===== src/rtl/instruction_control.sv =====
// instruction_control
// Sits behind the phase Sequencer. It latches the fetched instruction and tells the
// Sequencer which address phases to run (SEQTYPE) and when execution ends (DONE).
// It also checks that strobes arrive in a legal order and counts retired instructions.
// The strobe-order checker is a small FSM that tracks the index of the next STB bit
// it expects (r_exp). Any deviation raises a sticky SEQERR and drops the FSM back to
// IDLE. A further STB[0] then resynchronises the FSM to the instruction stream.

module instruction_control #(
  parameter int CNT_W = 16
) (
  input  logic             SYSCLK,
  input  logic             RESET,
  input  logic [9:0]       CK,
  input  logic [9:0]       STB,
  input  logic [11:0]      MEMDATA,
  output logic [1:0]       SEQTYPE,
  output logic             DONE,
  output logic [11:0]      IR,
  output logic [7:0]       OPCODE,
  output logic [3:0]       CURPHASE,
  output logic [CNT_W-1:0] INSTCNT,
  output logic             SEQERR
);

  // Strobe indices of the fixed phases within CK/STB.
  localparam logic [3:0] IDX_FETCH = 4'd0;
  localparam logic [3:0] IDX_AUTO1 = 4'd1;
  localparam logic [3:0] IDX_IND   = 4'd3;
  localparam logic [3:0] IDX_EXEC1 = 4'd4;

  typedef enum logic [1:0] {
    S_IDLE = 2'd0,
    S_ADDR = 2'd1,
    S_EXEC = 2'd2
  } state_t;

  // ------------------------------------------------------------------
  // Decode helpers
  // ------------------------------------------------------------------

  // Returns {isPPIND, isIND} for instruction bits [11:3].
  // Page-0 autoindex locations 0010-0017 (octal) have bit 7 clear and bits 6:3 equal
  // to 0001. An indirect reference through one of them needs the AUTO1/AUTO2 phases.
  function automatic logic [1:0] f_decode(input logic [8:0] x_hi);
    logic memref;
    logic ind;
    logic ppind;
    memref = (x_hi[8:6] < 3'd6);
    ind    = memref & x_hi[5];
    ppind  = ind & ~x_hi[4] & (x_hi[3:0] == 4'b0001);
    return {ppind, ind};
  endfunction

  // Number of execute phases for each major opcode.
  function automatic logic [1:0] f_exec_n(input logic [2:0] op);
    logic [1:0] n;
    case (op)
      3'd0:    n = 2'd2;  // AND
      3'd1:    n = 2'd2;  // TAD
      3'd2:    n = 2'd3;  // ISZ
      3'd3:    n = 2'd2;  // DCA
      3'd4:    n = 2'd2;  // JMS
      3'd5:    n = 2'd1;  // JMP
      3'd6:    n = 2'd3;  // IOT
      default: n = 2'd2;  // OPR
    endcase
    return n;
  endfunction

  // ------------------------------------------------------------------
  // Registers
  // ------------------------------------------------------------------
  state_t             r_state;
  logic [3:0]         r_exp;
  logic [11:0]        r_ir;
  logic [CNT_W-1:0]   r_instcnt;
  logic               r_seqerr;

  // ------------------------------------------------------------------
  // Combinational nets
  // ------------------------------------------------------------------
  state_t             w_state_next;
  logic [3:0]         w_exp_next;
  logic               w_retire;

  logic [1:0]         w_dec_mem;
  logic [1:0]         w_dec_ir;
  logic [3:0]         w_done_idx;
  logic               w_done;
  logic [9:0]         w_exp_onehot;
  logic               w_stb_any;
  logic               w_stb_multi;
  logic               w_ck_multi;
  logic               w_stb_hit;
  logic               w_err;
  logic [3:0]         w_fetch_exp;
  logic [3:0]         w_curphase;

  assign w_dec_mem = f_decode(MEMDATA[11:3]);
  assign w_dec_ir  = f_decode(r_ir[11:3]);

  // The last execute strobe is STB[3+N]. Execute phase 1 is STB[4].
  assign w_done_idx = 4'd3 + {2'b00, f_exec_n(r_ir[11:9])};

  // The strobe check compares against a one-hot of r_exp. IDLE keeps r_exp at 0, so
  // the only strobe allowed in IDLE is the fetch strobe.
  assign w_exp_onehot = 10'b00_0000_0001 << r_exp;
  assign w_stb_any    = |STB;
  assign w_stb_multi  = |(STB & (STB - 10'd1));
  assign w_ck_multi   = |(CK & (CK - 10'd1));
  assign w_stb_hit    = |(STB & w_exp_onehot);
  assign w_err        = w_ck_multi | w_stb_multi | (w_stb_any & (STB != w_exp_onehot));

  // A fetch jumps to the first address phase it needs, or straight to execute.
  assign w_fetch_exp = w_dec_mem[1] ? IDX_AUTO1 :
                       w_dec_mem[0] ? IDX_IND   : IDX_EXEC1;

  // ------------------------------------------------------------------
  // FSM: state register
  // ------------------------------------------------------------------

  // Advance the strobe tracker. Reset wins over everything.
  always_ff @(posedge SYSCLK) begin
    if (RESET) begin
      r_state <= S_IDLE;
      r_exp   <= IDX_FETCH;
    end else begin
      r_state <= w_state_next;
      r_exp   <= w_exp_next;
    end
  end

  // ------------------------------------------------------------------
  // FSM: next-state logic
  // ------------------------------------------------------------------

  // Choose the next state and expected strobe. Any protocol error aborts to IDLE,
  // even when the same cycle also carries a legal fetch strobe.
  always_comb begin
    w_state_next = r_state;
    w_exp_next   = r_exp;
    w_retire     = 1'b0;
    if (w_err) begin
      w_state_next = S_IDLE;
      w_exp_next   = IDX_FETCH;
    end else begin
      case (r_state)
        S_IDLE: begin
          if (STB[IDX_FETCH]) begin
            w_exp_next   = w_fetch_exp;
            w_state_next = (w_fetch_exp < IDX_EXEC1) ? S_ADDR : S_EXEC;
          end
        end
        S_ADDR: begin
          if (w_stb_hit) begin
            if (r_exp == IDX_IND) begin
              w_state_next = S_EXEC;
              w_exp_next   = IDX_EXEC1;
            end else begin
              w_exp_next   = r_exp + 4'd1;
            end
          end
        end
        S_EXEC: begin
          if (w_stb_hit) begin
            if (w_done) begin
              w_state_next = S_IDLE;
              w_exp_next   = IDX_FETCH;
              w_retire     = 1'b1;
            end else begin
              w_exp_next   = r_exp + 4'd1;
            end
          end
        end
        default: begin
          w_state_next = S_IDLE;
          w_exp_next   = IDX_FETCH;
        end
      endcase
    end
  end

  // ------------------------------------------------------------------
  // FSM: outputs to the Sequencer
  // ------------------------------------------------------------------

  // SEQTYPE goes back to the Sequencer with no delay, so it must reflect the word on
  // the bus during the fetch strobe. DONE is the last execute strobe of this opcode.
  always_comb begin
    SEQTYPE = 2'b00;
    w_done  = 1'b0;
    if (!RESET) begin
      SEQTYPE = STB[IDX_FETCH] ? w_dec_mem : w_dec_ir;
      w_done  = (r_state == S_EXEC) & STB[w_done_idx];
    end
  end

  assign DONE = w_done;

  // ------------------------------------------------------------------
  // Datapath registers
  // ------------------------------------------------------------------

  // Load the instruction register on every fetch strobe.
  // The error flag is sticky until reset. The retire counter wraps naturally.
  always_ff @(posedge SYSCLK) begin
    if (RESET) begin
      r_ir      <= 12'd0;
      r_instcnt <= '0;
      r_seqerr  <= 1'b0;
    end else begin
      if (STB[IDX_FETCH]) begin
        r_ir <= MEMDATA;
      end
      if (w_retire) begin
        r_instcnt <= r_instcnt + 1'b1;
      end
      if (w_err) begin
        r_seqerr <= 1'b1;
      end
    end
  end

  assign IR      = r_ir;
  assign INSTCNT = r_instcnt;
  assign SEQERR  = r_seqerr;

  // ------------------------------------------------------------------
  // One-hot opcode decode of the latched instruction
  // ------------------------------------------------------------------
  genvar gi;
  generate
    for (gi = 0; gi < 8; gi++) begin : g_opcode
      assign OPCODE[gi] = (r_ir[11:9] == 3'(gi));
    end
  endgenerate

  // ------------------------------------------------------------------
  // Current phase index
  // ------------------------------------------------------------------

  // Encode the single active CK window. Report 4'hF when no window or several
  // windows are active.
  always_comb begin
    w_curphase = 4'hF;
    if (!w_ck_multi) begin
      for (int i = 0; i < 10; i++) begin
        if (CK[i]) begin
          w_curphase = 4'(i);
        end
      end
    end
  end

  assign CURPHASE = w_curphase;

endmodule


===== config.mk =====
export PLATFORM = asap7
export DESIGN_NAME = instruction_control
export DESIGN_NICKNAME = d
export VERILOG_FILES = /design/src/rtl/instruction_control.sv
export SDC_FILE = /design/constraint.sdc
export NUM_CORES = 1
export LEC_CHECK = 0
export BUFFER_PORTS_ARGS = -buffer_cell BUFx2_ASAP7_75t_R
export CAP_MARGIN = 20
export CORE_MARGIN = 1
export CORE_UTILIZATION = 30
export CORNER = WC
export CTS_CLUSTER_DIAMETER = 50
export DETAILED_ROUTE_END_ITERATION = 7
export PLACE_DENSITY_LB_ADDON = 0.05
export SLEW_MARGIN = 40
export SYNTH_ARGS = -nofsm -noshare
export SYNTH_HDL_FRONTEND = slang
export SYNTH_SLANG_ARGS = --single-unit

===== constraint.sdc =====
# times in ps, capacitances in fF
create_clock -name SYSCLK -period 670 [get_ports SYSCLK]
set_clock_uncertainty 20 [all_clocks]
set_input_delay 167.5 -clock SYSCLK [delete_from_list [all_inputs] [get_ports SYSCLK]]
set_output_delay 167.5 -clock SYSCLK [all_outputs]
set_load 2 [all_outputs]

==> reports/metrics.yaml, run 1 <==
synthesis:
  syn_nets: 413
  synth_flop_cell: "DFFHQNx1"
  synth_common_cells: "71 x INVx1, 35 x DFFHQNx1, 28 x BUFx2, 28 x NAND2x1, 27 x OR3x1"
  yosysUniqueCellTypes: 32
  synth_area_leaders: "DFFHQNx1 25%, INVx1 7.6%, NAND2x1 6.0%"
  yosys_warnings: 1
  synth.largest_area_cell: "DFFHQNx1"
  syn_area_um2: 40.7
  synth_seq_area_share_pct: 25.1
  synth_async_sr_flop_share_pct: 0
  synth_top_area_share_pct: 25.1
  synthMostInstantiatedCell: "INVx1"
  synth_cells: 379
  synth_area_per_cell_um2: 0.107
  ys_ff_latch: 35
clock_network:
  htreeDepth: 2
  cts_tree: "built"
  clock_sinks: 35
  cts_root_buffer: "BUFx4"
  clkLatencyLatePin_ps: 80
  cts_inserted_buffers: 5
  cts_buffer_depth: 2
  clk_pin_slew_worst_paths_ps: 32
finish:
  final_area_um2: 49.6
  final_util_pct: 37.7
  layout-drive-gt1-share_pct: 40.7
  fillers: 724
  diodes: 0
  area_growth_pct: 21.9
  fin_nets: 495
  layoutNonFillerInstCount: 546
sta:
  timing.fmax_ghz: 1.52
  setup_slack_ps: 10.2
  rsz0062_at_grt: "false"
  finalSetupViolCount: 0
  period_needed_ps: 660
  finalSetupTns_ps: 0
  worstMarginPinSlew_ps: 130
  holdWs_ps: 74.8
  period_share_pct: 98.5
  hold_viol_final: 0
  slew_headroom_pct: 59.4
  drv_slew: 0
outcome:
  status: "finished clean"
route:
  routed-wl-m4_um: 60
  wl_per_cell_um: 1.76
  route.m3.wl_um: 456
  ant_nets: 0
  wl_um: 963
  drt_first_iter_violations: 44
  vias: 3519
  post-route-drc-count: 0
  topRoutingLayerUsed: "M5"
  drtPass1Iterations: 2
  wl_m2_um: 394
  viasPerCell: 6.45
worst_hold_path:
  hp-class: "flip-flop to flip-flop"
floorplan:
  die_w_um: 13.6
  pin_count: 78
  die_area_um2: 186
  core_area_um2: 132
  rows: 42
  die_h_um: 13.6
  start_util_pct: 30.9
critical_path:
  reg2reg_from: "INSTCNT[3]"
  arrival_ps: 472
  crit_path_start_kind: "primary input"
  crit_path_top_delay_cell: "OR4x1"
  crit_path_end_kind: "primary output"
  endpoint: "CURPHASE[0]"
  crit_family: "simple AND/OR/NAND/NOR gates"
  worstPathRequired_ps: 483
  path_class: "primary input to primary output"
  startpoint: "CK[0]"
  worst-r2r-cell-count: 8
  max_stage_delay_ps: 63
  r2r-end: "INSTCNT[14]"
  critical_path_depth: 7
  critPathMostFrequentCell: "OR3x1"
  critical_path_buf_inv_count: 2
  r2r_slack_ps: 69
  worst-path-max-fanout: 5
  crit_chain: "BUFx2, OR4x1, OR3x1, MAJx2, OR2x6, OR3x1, BUFx3"
power:
  leakagePower_nw: 620
  p_total_mw: 0.108
  p_per_area_nw_per_um2: 2180
  irDropWorstVdd_uv: 712
place:
  place.gp.congestion: 0.513
  port_buffers: 77
  dpl-instance-area_um2: 48.5
  dp_hpwl_um: 771
  place_ws_ps: -8.97
  dpl.cell_count: 536
grt:
  grt_pass1_vias: 3316
  grt_overflow: 0
  grt_max_degree: 24
  gr-usage-all-layers_pct: 6.32
  grt_pass1_wl_um: 1520
flow_run:
  maxCapViolations: 0
==> registers in the layout (all words and copies together) (netlist names) <==
signal / flops
r_state: 2
INSTCNT: 16
IR: 12
r_exp: 4
SEQERR: 1
==> worst min path at each step <==
stage,from,endpoint,slack (ps),depth (start not counted)
after floorplan,INSTCNT[14],INSTCNT[14],68,1
after global placement,INSTCNT[14],INSTCNT[14],74,1
after detailed placement,INSTCNT[14],INSTCNT[14],74,1
after CTS,INSTCNT[14],INSTCNT[14],75,1
after global routing,INSTCNT[14],INSTCNT[14],77,1
final,INSTCNT[14],INSTCNT[14],75,1
==> placed cells by master, fill, tap and decap left out, types with 5 or more instances in the layout <==
cell type	count
AO21x1	22
OR5x1	10
AND4x1	7
OR2x2	13
OR4x1	15
NAND2x1	28
BUFx4	5
AOI21x1	7
NOR2x1	11
DFFHQNx1	35
OA211x2	17
AND3x1	13
AND2x2	19
INVx1	71
OR3x1	27
XNOR2x2	6
OAI21x1	11
OA21x2	11
BUFx2	102
==> routing by layer <==
metal  track usage (%)  vias to the layer above
M2                14.2                     1854
M3                12.3                      159
M7                   0                        -
M6                   0                        0
M5                2.24                        0
M4                2.06                       58
M1                   -                     1448
==> area by class of cell <==
type,count,area (µm²),area share (%)
Multi-Input combinational cell,243,25.1,50.6
Sequential cell,35,10.2,20.6
Timing Repair Buffer,105,7.84,15.8
Inverter,71,3.11,6.26
Tap cell,84,2.45,4.94
Clock buffer,8,0.860,1.74
==> logic make-up after synthesis <==
| family | share of synthesized area (%) |
|---|---|
| AND/OR/NAND/NOR | 34.2 |
| buffers and inverters | 13.4 |
| AO/OA/AOI/OAI | 23.6 |
| flip-flops | 25.1 |
| XOR/XNOR | 2.76 |
| adder cells (fa/ha/maj) | 0.968 |
==> where the power goes <==
part           switching (mW)  leakage, nW  internal, mW
registers            0.000823         92.4        0.0497
clock network          0.0165         14.4        0.0177
logic                  0.0118          513        0.0108
==> repair_timing <==
action,in CTS,in global routing
hold buffers,0,0
pin swaps,0,3
resized for setup,1,1
setup endpoints to repair,1,1
setup buffers,0,2
Note: power is estimated with default switching activity, not from simulation.
==> run 2, diff against run 1 <==
--- a/config.mk
+++ b/config.mk
@@ -5,6 +5,7 @@
 export SDC_FILE = /design/constraint.sdc
 export NUM_CORES = 1
 export LEC_CHECK = 0
+export ABC_AREA = 1
 export BUFFER_PORTS_ARGS = -buffer_cell BUFx2_ASAP7_75t_R
 export CAP_MARGIN = 20
 export CORE_MARGIN = 1
==> run 2 against run 1 <==
Effect of this change:
- worst setup slack better by 23 ps
- utilization is 2.1 points lower
- synthesized cell count is 9.2% higher
- total power is 1.6% lower
- critical path type unchanged
- largest cell class unchanged
==> reports/metrics.yaml, run 2 <==
floorplan:
  start_util_pct: 30.8  # -0.13 points
  core_area_um2: 157  # +19%
  pin_count: 78  # unchanged
  die_h_um: 14.7  # +7.6%
  die_area_um2: 216  # +16%
  die_w_um: 14.7  # +7.6%
  rows: 46  # +9.5%
synthesis:
  synth_area_leaders: "DFFHQNx1 21%, OAI21x1 9.2%, NAND3x1 9.0%"
  yosysUniqueCellTypes: 31  # -3.1%
  synth_seq_area_share_pct: 21.1  # -4.0 points
  synth_cells: 414  # +9.2%
  synth_flop_cell: "DFFHQNx1"
  yosys_warnings: 1  # unchanged
  syn_nets: 448  # +8.5%
  ys_ff_latch: 35  # unchanged
  synth_area_per_cell_um2: 0.117  # +8.7%
  synth_top_area_share_pct: 21.1  # -4.0 points
  synth_async_sr_flop_share_pct: 0  # unchanged
  synth.largest_area_cell: "DFFHQNx1"
  synthMostInstantiatedCell: "INVx1"
  synth_common_cells: "63 x INVx1, 46 x NAND2x1, 38 x OAI21x1"
  syn_area_um2: 48.3  # +19%
sta:
  drv_slew: 0  # unchanged
  setup_slack_ps: 33.5  # +23.3 ps
  finalSetupViolCount: 0  # unchanged
  rsz0062_at_grt: "false"
  finalSetupTns_ps: 0  # unchanged
  slew_headroom_pct: 48.9  # -11 points
  worstMarginPinSlew_ps: 164  # +33.6 ps
  period_share_pct: 95.0  # -3.5 points
  hold_viol_final: 0  # unchanged
  holdWs_ps: 65.6  # -9.22 ps
  period_needed_ps: 636  # -23.3 ps
  timing.fmax_ghz: 1.57  # +3.7%
finish:
  fin_nets: 522  # +5.5%
  layout-drive-gt1-share_pct: 35.2  # -5.5 points
  layout_commonest_cell: "BUFx2"
  final_util_pct: 35.6  # -2.1 points
  most-common-layout-cells: "83 x BUFx2, 63 x INVx1, 46 x NAND2x1, 38 x OAI21x1, 37 x NOR2x1"
  regArea_um2: 10.2  # unchanged
  area_growth_pct: 15.7
  multi_input_area_um2: 32.6  # +30%
  largest_reg_flops: 16  # unchanged
  diodes: 0  # unchanged
  fillers: 847  # +17%
power:
  p_per_area_nw_per_um2: 1900  # -13%
  p_total_mw: 0.106  # -1.6%
  irDropWorstVdd_uv: 698  # -1.9%
  leakagePower_nw: 652  # +5.1%
worst_hold_path:
  hp-class: "flip-flop to flip-flop"
  hold_depth: 1  # unchanged
grt:
  gr-usage-all-layers_pct: 6.06  # -0.26 points
  grt_pass1_wl_um: 1670  # +10%
  grt_pass1_vias: 3493  # +5.3%
  grt_max_degree: 18  # -25%
  grt_overflow: 0  # unchanged
critical_path:
  crit_path_start_kind: "primary input"
  path_class: "primary input to primary output"
  worst-r2r-cell-count: 9  # +1
  crit_path_end_kind: "primary output"
  worstPathRequired_ps: 483  # about the same
  arrival_ps: 449  # -23 ps
  worst-path-max-fanout: 6  # +1
clock_network:
  cts_buffer_depth: 2  # unchanged
  htreeDepth: 2  # unchanged
  clk_pin_slew_worst_paths_ps: 35  # +2 ps
  cts_inserted_buffers: 5  # unchanged
  cts_root_buffer: "BUFx4"
  cts_setup_buffers: 0  # unchanged
  hold_buffers: 0  # unchanged
  ctsResizeCount: 0  # -1
  clkLatencyLatePin_ps: 81  # about the same
  cts_tree: "built"
  clock_sinks: 35  # unchanged
place:
  place.gp.congestion: 0.546  # +6.5%
  dp_hpwl_um: 862  # +12%
  port_buffers: 77  # unchanged
  place_ws_ps: 32.1  # +41.1 ps
route:
  post-route-drc-count: 0  # unchanged
  wl_per_cell_um: 1.78  # +0.90%
  wl_um: 1030  # +7.4%
  drtPass1Iterations: 2  # unchanged
  ant_nets: 0  # unchanged
  viasPerCell: 6.02  # -6.6%
  vias: 3498  # -0.60%
  drt_first_iter_violations: 44  # unchanged
flow_run:
  maxCapViolations: 0  # unchanged
outcome:
  status: "finished clean"
run 2: cell types whose count changed in the layout (fill, tap and decap cells not counted), sizes merged, moves of 14 or more:
cell and change:
AOI21 +16, OR3 -25, BUF -23, OR2 -14
OAI21 +27, NAND3 +25, NOR2 +33, NAND2 +22
run 2: where the power goes:
group          switching [mW]  internal [mW]  total [mW]
combinational          0.0140         0.0107      0.0253
clock                  0.0176         0.0127      0.0303
sequential           0.000856         0.0496      0.0505
run 2: metrics by stage:
step                      instance area, µm²  instances
after floorplan                         48.3        414
after global placement                  55.1        573
after detailed placement                55.1        573
after CTS                               55.8        581
after global routing                    55.8        581
final                                   55.8        581
run 2: path summary, 6_finish.rpt:
path	from	end	slack, ps
max reg2reg	r_exp[1]	INSTCNT[13]	89
max	CK[0]	CURPHASE[0]	34
min	INSTCNT[7]	INSTCNT[7]	66
min reg2reg	INSTCNT[7]	INSTCNT[7]	66
run 2: final cells by class:
cell class | instances | share of cell area, %
repair buffers | 84 | 11.2
inverters | 73 | 6.06
well taps | 92 | 4.80
flip-flops and latches | 35 | 18.3
multi-input cells | 289 | 58.4
clock buffers | 6 | 1.04
clock inverters | 2 | 0.261
run 2: critical path: stages:
cell	delay (ps)
BUFx2	30
NOR2x2	26
NAND2x2	36
AND2x2	41
INVx2	15
NAND3x2	22
NOR3x1	44
NAND2x1	31
BUFx2	36
run 2: routing by layer:
| layer | vias to the layer above | track usage (%) | share of wire [%] | wire length, µm |
|---|---|---|---|---|
| M1 | 1476 | - | - | - |
| M2 | 1857 | 13.3 | 41 | 427 |
| M3 | 121 | 12.1 | 48 | 496 |
| M4 | 44 | 2.49 | 7.1 | 73 |
| M5 | 0 | 1.51 | 3.4 | 35 |
| M6 | 0 | 0 | 0 | 0 |
| M7 | - | 0 | 0 | 0 |
run 2: kinds of logic after synthesis:
| family | after synthesis | synth area share, % |
|---|---|---|
| AND/OR/NAND/NOR | 171 | 38.7 |
| AO/OA/AOI/OAI | 104 | 24.2 |
| buffers and inverters | 90 | 11.3 |
| flip-flops | 35 | 21.1 |
| XOR/XNOR | 14 | 4.68 |
